--- src/rtl/iop_channel_sequencer_pkg.sv ---
// Shared definitions for the IOP channel sequencer: function codes, condition
// codes, well-known device slots, FSM encodings and the decoded request action.
package iop_channel_sequencer_pkg;

    localparam logic [2:0] FNC_SIO = 3'd0;
    localparam logic [2:0] FNC_TIO = 3'd1;
    localparam logic [2:0] FNC_TDV = 3'd2;
    localparam logic [2:0] FNC_HIO = 3'd3;
    localparam logic [2:0] FNC_AIO = 3'd6;

    localparam logic [1:0] CC_OK    = 2'b00;
    localparam logic [1:0] CC_BUSY  = 2'b01;
    localparam logic [1:0] CC_ERR   = 2'b10;
    localparam logic [1:0] CC_NODEV = 2'b11;

    localparam logic [7:0] DEV_CONSOLE   = 8'd1;
    localparam logic [7:0] DEV_PAPERTAPE = 8'd5;

    typedef enum logic [1:0] {
        REQ_IDLE = 2'd0,
        REQ_ACK  = 2'd1,
        REQ_WAIT = 2'd2
    } req_state_e;

    typedef enum logic [1:0] {
        CH_IDLE  = 2'd0,
        CH_RUN   = 2'd1,
        CH_DRAIN = 2'd2
    } ch_state_e;

    // Everything the request decoder tells the sequencer about one CPU request.
    typedef struct packed {
        logic [1:0] cc;
        logic [7:0] aio_device;
        logic       start;
        logic       halt;
        logic       aio_clear;
    } cc_action_t;

    // AIO reports the error flag in the high bit of the condition code.
    function automatic logic [1:0] aio_cc(input logic err);
        return {err, 1'b0};
    endfunction

endpackage

--- src/rtl/iop_cc_decode.sv ---
// Combinational decode of a latched CPU I/O request against the current
// channel state into a condition code and the channel action it implies.
module iop_cc_decode
    import iop_channel_sequencer_pkg::*;
#(
    parameter int              NDEV         = 8,
    parameter logic [0:NDEV-1] PRESENT_MASK = '0,
    parameter logic [2:0]      IOP_NUM      = 3'd0
) (
    input  logic [2:0]      func_i,
    input  logic [21:31]    device_i,
    input  ch_state_e       ch_state_i,
    input  logic [7:0]      run_dev_i,
    input  logic            irq_i,
    input  logic            err_i,
    input  logic [7:0]      pend_dev_i,
    input  logic [0:NDEV-1] dev_err_i,
    output cc_action_t      act_o
);

    logic [7:0] dev_num;
    logic       slot_present;
    logic       dev_err_sel;
    logic       present;
    logic       running;

    always_comb begin
        dev_num      = device_i[24:31];
        slot_present = 1'b0;
        dev_err_sel  = 1'b0;
        // A device number beyond the last slot never matches, so it reads as absent.
        for (int i = 0; i < NDEV; i++) begin
            if (dev_num == 8'(i)) begin
                slot_present = PRESENT_MASK[i];
                dev_err_sel  = dev_err_i[i];
            end
        end
        present = (device_i[21:23] == IOP_NUM) && slot_present;
        running = (ch_state_i == CH_RUN) && (run_dev_i == dev_num);

        act_o    = '0;
        act_o.cc = CC_NODEV;
        case (func_i)
            FNC_SIO: begin
                if (!present) begin
                    act_o.cc = CC_NODEV;
                end else if ((ch_state_i != CH_IDLE) || irq_i) begin
                    act_o.cc = CC_BUSY;
                end else begin
                    act_o.cc    = CC_OK;
                    act_o.start = 1'b1;
                end
            end
            FNC_TIO, FNC_TDV: begin
                if (!present) begin
                    act_o.cc = CC_NODEV;
                end else if (running) begin
                    act_o.cc = CC_BUSY;
                end else if ((func_i == FNC_TDV) && dev_err_sel) begin
                    act_o.cc = CC_ERR;
                end else begin
                    act_o.cc = CC_OK;
                end
            end
            FNC_HIO: begin
                if (!present) begin
                    act_o.cc = CC_NODEV;
                end else begin
                    act_o.cc   = CC_OK;
                    act_o.halt = running;
                end
            end
            FNC_AIO: begin
                if (irq_i) begin
                    act_o.cc         = aio_cc(err_i);
                    act_o.aio_device = pend_dev_i;
                    act_o.aio_clear  = 1'b1;
                end else begin
                    act_o.cc = CC_NODEV;
                end
            end
            default: act_o.cc = CC_NODEV;
        endcase
    end

endmodule

--- src/rtl/iop_channel_sequencer.sv ---
// IOP channel sequencer: acknowledges CPU I/O requests, runs one device
// controller at a time on the shared memory port, and reports completion by irq.
module iop_channel_sequencer
    import iop_channel_sequencer_pkg::*;
#(
    parameter int              NDEV         = 8,
    parameter logic [0:NDEV-1] PRESENT_MASK = 8'b0100_0100,
    parameter logic [2:0]      IOP_NUM      = 3'd0,
    parameter int              TIMEOUT      = 4096
) (
    input  logic            reset,
    input  logic            clock,
    input  logic            io_req,
    input  logic [0:2]      io_func,
    input  logic [21:31]    io_device,
    output logic            io_ack,
    output logic [0:1]      io_cc,
    output logic [0:7]      io_aio_device,
    output logic [0:NDEV-1] dev_active,
    input  logic [0:NDEV-1] dev_done,
    output logic            mem_owner,
    output logic            irq
);

    localparam int TW = (TIMEOUT > 1) ? $clog2(TIMEOUT) : 1;

    req_state_e      req_state_q;
    logic [2:0]      func_q;
    logic [21:31]    device_q;
    logic            io_ack_q;

    ch_state_e       ch_state_q;
    logic [7:0]      run_dev_q;
    logic [7:0]      pend_dev_q;
    logic [TW-1:0]   tmo_cnt_q;
    logic [TW-1:0]   tmo_cnt_d;
    logic [0:NDEV-1] dev_active_q;
    logic [0:NDEV-1] dev_err_q;
    logic            mem_owner_q;
    logic            irq_q;
    logic            err_q;

    logic [0:NDEV-1] run_onehot;
    logic [0:NDEV-1] start_onehot;
    cc_action_t      act;
    logic            do_start;
    logic            do_halt;
    logic            do_aio_clear;
    logic            done_hit;
    logic            tmo_hit;
    logic            run_end;
    logic            end_err;

    generate
        for (genvar gi = 0; gi < NDEV; gi++) begin : g_slot
            assign run_onehot[gi]   = (run_dev_q == 8'(gi));
            assign start_onehot[gi] = (device_q[24:31] == 8'(gi));
        end
    endgenerate

    iop_cc_decode #(
        .NDEV         (NDEV),
        .PRESENT_MASK (PRESENT_MASK),
        .IOP_NUM      (IOP_NUM)
    ) u_cc_decode (
        .func_i     (func_q),
        .device_i   (device_q),
        .ch_state_i (ch_state_q),
        .run_dev_i  (run_dev_q),
        .irq_i      (irq_q),
        .err_i      (err_q),
        .pend_dev_i (pend_dev_q),
        .dev_err_i  (dev_err_q),
        .act_o      (act)
    );

    // Decoded actions take effect only on the single ack cycle.
    assign do_start     = io_ack_q && act.start;
    assign do_halt      = io_ack_q && act.halt;
    assign do_aio_clear = io_ack_q && act.aio_clear;

    // A completion pulse outranks a coincident timeout or halt.
    assign done_hit  = |(dev_done & run_onehot);
    assign tmo_hit   = (tmo_cnt_q == TW'(TIMEOUT - 1));
    assign run_end   = (ch_state_q == CH_RUN) && (done_hit || tmo_hit || do_halt);
    assign end_err   = !done_hit;
    assign tmo_cnt_d = tmo_cnt_q + 1'b1;

    always_ff @(posedge clock or posedge reset) begin
        if (reset) begin
            req_state_q <= REQ_IDLE;
            func_q      <= '0;
            device_q    <= '0;
            io_ack_q    <= 1'b0;
        end else begin
            case (req_state_q)
                REQ_IDLE: begin
                    if (io_req) begin
                        func_q      <= io_func;
                        device_q    <= io_device;
                        io_ack_q    <= 1'b1;
                        req_state_q <= REQ_ACK;
                    end
                end
                REQ_ACK: begin
                    io_ack_q    <= 1'b0;
                    req_state_q <= REQ_WAIT;
                end
                REQ_WAIT: begin
                    if (!io_req) begin
                        req_state_q <= REQ_IDLE;
                    end
                end
                default: begin
                    io_ack_q    <= 1'b0;
                    req_state_q <= REQ_IDLE;
                end
            endcase
        end
    end

    always_ff @(posedge clock or posedge reset) begin
        if (reset) begin
            ch_state_q   <= CH_IDLE;
            run_dev_q    <= '0;
            pend_dev_q   <= '0;
            tmo_cnt_q    <= '0;
            dev_active_q <= '0;
            dev_err_q    <= '0;
            mem_owner_q  <= 1'b0;
            irq_q        <= 1'b0;
            err_q        <= 1'b0;
        end else begin
            if (do_aio_clear) begin
                irq_q <= 1'b0;
                err_q <= 1'b0;
            end
            case (ch_state_q)
                CH_IDLE: begin
                    if (do_start) begin
                        ch_state_q   <= CH_RUN;
                        run_dev_q    <= device_q[24:31];
                        tmo_cnt_q    <= '0;
                        dev_active_q <= start_onehot;
                        mem_owner_q  <= 1'b1;
                    end
                end
                CH_RUN: begin
                    if (run_end) begin
                        ch_state_q   <= CH_DRAIN;
                        dev_active_q <= '0;
                        mem_owner_q  <= 1'b0;
                        irq_q        <= 1'b1;
                        err_q        <= end_err;
                        pend_dev_q   <= run_dev_q;
                        dev_err_q    <= (dev_err_q & ~run_onehot)
                                      | (run_onehot & {NDEV{end_err}});
                    end else begin
                        tmo_cnt_q <= tmo_cnt_d;
                    end
                end
                CH_DRAIN: ch_state_q <= CH_IDLE;
                default:  ch_state_q <= CH_IDLE;
            endcase
        end
    end

    assign io_ack        = io_ack_q;
    assign io_cc         = io_ack_q ? act.cc : CC_OK;
    assign io_aio_device = io_ack_q ? act.aio_device : 8'd0;
    assign dev_active    = dev_active_q;
    assign mem_owner     = mem_owner_q;
    assign irq           = irq_q;

endmodule

--- config.mk ---
export PLATFORM = ihp-sg13g2
export DESIGN_NAME = iop_channel_sequencer
export DESIGN_NICKNAME = d
export VERILOG_FILES = /design/src/rtl/iop_channel_sequencer_pkg.sv /design/src/rtl/iop_cc_decode.sv /design/src/rtl/iop_channel_sequencer.sv
export SDC_FILE = /design/constraint.sdc
export NUM_CORES = 1
export LEC_CHECK = 0
export BUFFER_PORTS_ARGS = -buffer_cell sg13g2_buf_2
export CAP_MARGIN = 5
export CORE_MARGIN = 17
export CORE_UTILIZATION = 37
export DETAILED_ROUTE_END_ITERATION = 10
export PLACE_DENSITY = 0.63
export SKIP_CTS_REPAIR_TIMING = 1
export SLEW_MARGIN = 10
export SYNTH_ARGS = -nofsm -noshare
export SYNTH_HDL_FRONTEND = slang
export SYNTH_SLANG_ARGS = --single-unit
export TNS_END_PERCENT = 10
--- constraint.sdc ---
create_clock -name clock -period 2.35 [get_ports clock]
set_clock_uncertainty 0.15 [all_clocks]
set_input_delay 0.235 -clock clock [delete_from_list [all_inputs] [get_ports clock]]
set_output_delay 0.235 -clock clock [all_outputs]
set_load 0.005 [all_outputs]
; ---- Word level (Yosys, flattened, before mapping)
; Index checks and enable logic that the tools add are counted.
[totals]
ff_bits = 66
in_bits = 25
output_inout_bits = 21
[op_classes]
add_sub_neg = 1
n_eq_ne = 28
mux = 57
bitwise_logic = 6
n_reduce_logical = 29
[op_table]
columns = operator, n
row1 = "equality test 8 x 3 -> 1 bit, second input constant", 8
row2 = two-way mux 8 bit, 5
row3 = "equality test 8 x 2 -> 1 bit, second input constant", 4
row4 = two-way mux 1 bit, 32
row5 = AND 8 bit, 3
row6 = two-way mux 12 bit, 2
row7 = case mux 12 bit (2 select lines), 1
row8 = two-way mux 2 bit, 11
row9 = "equality test 8 x 1 -> 1 bit, second input constant", 2
row10 = logical NOT 8 bit, 2
row11 = case mux 8 bit (2 select lines), 1
row12 = "adder 12 x 1 -> 12 bit, second input constant", 1
row13 = "equality test 12 bit, second input constant", 1
row14 = AND reduction 2 bit, 6
row15 = "inequality test 2 bit, second input constant", 5
row16 = equality test 8 bit, 1
row17 = inverter 8 bit, 1
row18 = bitwise OR 8 bit, 1
row19 = case mux 2 bit (4 select lines), 1
row20 = OR reduction 8 bit, 1
row21 = logical AND 1 bit, 7
row22 = "equality test 3 x 2 -> 1 bit, second input constant", 2
row23 = logical NOT 3 bit, 2
row24 = case mux 2 bit (3 select lines), 1
row25 = 13 further kinds, 20

; ---- Depth between registers and ports, before layout
[depth]
ltp_word = 16
depth_mapped = 9

; ---- By module
; From an unflattened synthesis, not the netlist that was laid out.
[hier_totals]
cells_unflattened = 323
area_unflattened_um2 = 6138.1
[modules_own_cells]
columns = mod, instances, cells_each, area_per_inst_um2, seq_area_each_um2
row1 = iop_channel_sequencer, 1, 272, 5550.2, 3233.3
row2 = iop_cc_decode, 1, 51, 587.9, 0.0

; ---- Worst setup path before layout
; No wires, ideal clock.
[synth_path]
path_kind = reg2reg
startpoint = reg run_dev_q[1]
endpoint = reg dev_active_q (netlist bit dev_active[5])
arrival_ns = 1.185
required_ns = 2.083
path_slack_ns = 0.899
path_stages_with_launch = 10
synth_period_minus_slack_ns = 1.451
cell_sequence = dfrbpq_1 > buf_8 > mux2_1 > mux4_1 > nand3_1 > and3_1 > buf_4 > and2_1 > buf_4 > a21o_1
[synth_between]
elab_chain_len = 9
word_cells_on_any_way = 20
classes_between = eq/ne (9) / mux (2) / bitwise (1) / reduce/logical (8)
[synth_lines]
columns = item, line
row1 = from (decl), iop_channel_sequencer.sv:33  ; logic [7:0] run_dev_q;
row2 = from (signal assigned), iop_channel_sequencer.sv:142  ; run_dev_q <= device_q[24:31];
row3 = equality test 8 bit, iop_cc_decode.sv:39  ; running = (ch_state_i == CH_RUN) && (run_dev_i == dev_num);
row4 = logical AND 1 bit, iop_cc_decode.sv:39
row5 = two-way mux 1 bit, iop_cc_decode.sv:66  ; if (!present) begin
row6 = two-way mux 1 bit, iop_cc_decode.sv:43  ; case (func_i)
row7 = logical AND 1 bit, iop_channel_sequencer.sv:79  ; assign do_halt = io_ack_q && act.halt;
row8 = logical OR 1 bit (*), iop_channel_sequencer.sv:85  ; assign run_end = (ch_state_q == CH_RUN) && (done_hit || tmo_hit || do_halt);
row9 = logical AND 1 bit (*), iop_channel_sequencer.sv:85
row10 = inequality test 2 bit (no source line) (*), n/a
row11 = AND reduction 3 bit (no source line) (*), n/a
row12 = to (signal assigned), iop_channel_sequencer.sv:144  ; dev_active_q <= start_onehot;
row13 = to (decl), iop_channel_sequencer.sv:37  ; logic [0:NDEV-1] dev_active_q;
; Mark *: on every way between the ends. The rest lies on a longest branch, timed or not.
; A chain may end at the register's enable or synchronous reset.

; ---- Worst setup path after layout
[layout_path]
startpoint = reg run_dev_q[1]
endpoint = out io_cc[1] in the netlist's numbering
[layout_between]
elab_chain_len = 6
[layout_lines]
columns = item, line
row1 = equality test 8 bit, iop_cc_decode.sv:39
row2 = logical AND 1 bit, iop_cc_decode.sv:39
row3 = two-way mux 2 bit, iop_cc_decode.sv:57  ; end else if (running) begin
row4 = two-way mux 2 bit, iop_cc_decode.sv:55  ; if (!present) begin
row5 = case mux 2 bit (4 select lines), iop_cc_decode.sv:43
row6 = two-way mux 2 bit, iop_channel_sequencer.sv:169  ; assign io_cc = io_ack_q ? act.cc : CC_OK;
row7 = to (decl), iop_channel_sequencer.sv:17  ; output logic [0:1] io_cc,
; No other way between the ends.

==> impl_metrics.json <==
{
  "multi_input_area_sq_mm": 0.00247,
  "grt_pass1_vias": 2645,
  "viasPerCell": 6.35,
  "cap_violations": 0,
  "mostFrequentLayoutCell": "dfrbpq_1",
  "design_area_sq_mm": 0.00707,
  "p_per_area_mw_per_mm2": 442,
  "dr.pass1.iters": 4,
  "core_area_sq_mm": 0.0159,
  "crit_type": "flip-flop to output pin",
  "cp_data_arrival_time_ps": 1770,
  "cp-end-kind": "output pin",
  "grt_usage": 0.0618,
  "clkTransAtPathRegs_ps": 30,
  "p_leak_nw": 594,
  "area_growth_syn_to_layout_pct": 17.3,
  "clock_latency_ps": 340,
  "vdd_drop_max_v": 0.00299,
  "critPathMaxFanout": 8,
  "cp_slowest_cell": "nor4_1",
  "setup-tns-final_ps": 0,
  "reg2reg_depth": 7,
  "die_height_microns": 162,
  "drc": 0,
  "critPathTopFamily": "simple AND/OR/NAND/NOR gates",
  "hold_start": "io_req",
  "worstPathRequired_ps": 1970,
  "final_hold_viol_count": 0,
  "seq_area_sq_mm": 0.00323,
  "synth_fp_nets": 349,
  "row_count": 33,
  "vias": 2672,
  "grt_max_degree": 17,
  "synth_area_sq_mm": 0.00603,
  "yosysSeqAreaShare": 0.536,
  "overflow": 0,
  "ctsLongestPathBuffers": 2,
  "fin_crit_ps": 2150,
  "postRouteWirelength_mm": 11.4,
  "fillerInstances": 922,
  "placed_area_sq_mm": 0.00638,
  "hold_class": "input port to flip-flop",
  "synthCells": 324,
  "final_antenna_net_count": 0,
  "dp_hpwl_mm": 8.37,
  "die_x_microns": 162,
  "fin_nets": 434,
  "violations": "max-fanout violations",
  "cts_root_buffer": "buf_4",
  "synth-simple-area-share": 0.221,
  "outcome": "finished, violations left",
  "place_congestion": 0.523,
  "cp_num_buf_inv": 2,
  "antenna_found_initial": 0,
  "slew_viol_final": 0,
  "setup_viol": 0,
  "post-route-period-util": 0.916,
  "cts_tree": "built",
  "yosys_register_bits": 66,
  "totalPowerFinal_mw": 3.13,
  "yosys_warnings": 1,
  "synth_comb_area_leader": "simple AND/OR/NAND/NOR gates",
  "numCtsBuffers": 17,
  "reg2reg_to": "dev_err_q[0]",
  "slowest_delay_ps": 280,
  "r2r_start": "run_dev_q[1]",
  "cp-start-kind": "flip-flop",
  "synth_compound_area_frac": 0.0707,
  "drive_gt1_frac": 0.162,
  "port_buffers": 45,
  "n_tap_cell": 0,
  "fmaxAchievable_ghz": 0.464,
  "drt_iter0_markers": 136,
  "relSlewSlack": 0.757,
  "reg2reg_slack_ps": 490,
  "antenna_cells": 0,
  "hold_depth": 3,
  "mostFrequentLayoutCells": "66 x dfrbpq_1, 46 x buf_2, 36 x nand3_1, 31 x mux2_1",
  "wl_metal3_mm": 4.96,
  "syn-mean-instance-area_sq_um": 18.6,
  "synth.area.mux_share": 0.0996,
  "start_util": 0.380,
  "timing.critical_path.mode_cell": "a21oi_1",
  "drv_fanout": 1,
  "dieArea_sq_mm": 0.0261,
  "crit_start": "run_dev_q[1]",
  "worst_slew_pin_slew_ps": 609,
  "synth_xor_area_frac": 0.0193,
  "min_to": "req_state_q[1]",
  "synthDistinctLibCells": 32,
  "path_cells": "buf_1, xor2_1, nor4_1, nand3_1, a21oi_1, o21ai_1, a21oi_1, buf_2",
  "h-tree-depth": 4,
  "wl_metal4_microns": 251,
  "ios": 46,
  "rsz0062_at_grt": "false",
  "wl_metal2_mm": 6.19,
  "grt_pass1_wl_mm": 17.8,
  "wl_per_cell_microns": 27.1,
  "cts_sinks": 66
}
Yosys cell counts (all sizes together):
library cell	instances	share of area
nand3b	3	0.0063
o21ai	16	0.024
a22oi	3	0.0054
inv	13	0.012
or2	2	0.0030
mux2	31	0.093
and4	2	0.0048
a221oi	1	0.0024
nor2b	9	0.014
nand2b	9	0.014
nand4	6	0.011
nand2	8	0.010
nor4	8	0.016
mux4	1	0.0063
a21o	3	0.0063
a21oi	21	0.033
xor2	8	0.019
nor3	15	0.024
and2	27	0.041
buf	19	0.042
dfrbpq	66	0.54
and3	3	0.0063
nand3	36	0.054
nor2	14	0.017
per-stage QoR:
| stage | hold WS [ps] | utilization | setup slack (ps) | cells |
|---|---|---|---|---|
| after floorplan | 111 | - | 603 | 324 |
| after global placement | 113 | 0.402 | 601 | 376 |
| after detailed placement | 115 | 0.402 | 544 | 376 |
| after CTS | -81.2 | 0.431 | 222 | 407 |
| after global routing | 22.8 | 0.446 | 14.8 | 421 |
| final | 36.0 | 0.446 | 196 | 421 |
flip-flops by register name, summed over array words and instances (netlist names):
register     flops
ch_state_q       2
dev_active       8
dev_err_q        8
device_q        11
err_q            1
func_q           3
io_ack           1
irq              1
mem_owner        1
pend_dev_q       8
req_state_q      2
run_dev_q        8
tmo_cnt_q       12
kinds of logic (layout without fill, tap and decap cells):
logic type / count (synthesis) / in the layout
buffers and inverters: 32 / 129
DFF: 66 / 66
and+or+nand+nor: 142 / 142
muxes: 32 / 32
AOI/OAI and AO/OA: 44 / 44
xor gates and xnor gates: 8 / 8
worst max path at each step:
stage / to / cells after the start
CTS: io_cc[1] / 8
floorplan: ch_state_q[0] / 1
global placement: tmo_cnt_q[10] / 7
finish: io_cc[1] / 8
global route: io_cc[1] / 8
detailed placement: dev_err_q[6] / 7
area by class of cell:
type / count / share of cell area
Inverter: 13 / 0.0100
Timing Repair Buffer: 85 / 0.117
Clock buffer: 17 / 0.0554
Multi-Input combinational cell: 226 / 0.350
Sequential cell: 66 / 0.457
Clock inverter: 14 / 0.0108
tightest hold or removal path: stages:
cell and delay [ps]:
buf_2 60, nor2b_1 80, mux2_1 120
metal layers:
layer / vias to the layer above / track usage / share of wire
Metal1: 1368 / - / -
Metal5: - / 0 / 0
Metal2: 1228 / 0.158 / 0.54
Metal3: 76 / 0.0958 / 0.43
Metal4: 0 / 0 / 0.022
power breakdown:
| group | total [mW] | internal [mW] | switching [mW] |
|---|---|---|---|
| sequential | 1.83 | 1.71 | 0.126 |
| combinational | 0.429 | 0.250 | 0.179 |
| clock | 0.867 | 0.531 | 0.336 |
| total | 3.13 | 2.49 | 0.641 |
No activity file was read; power rests on OpenSTA's default activity.
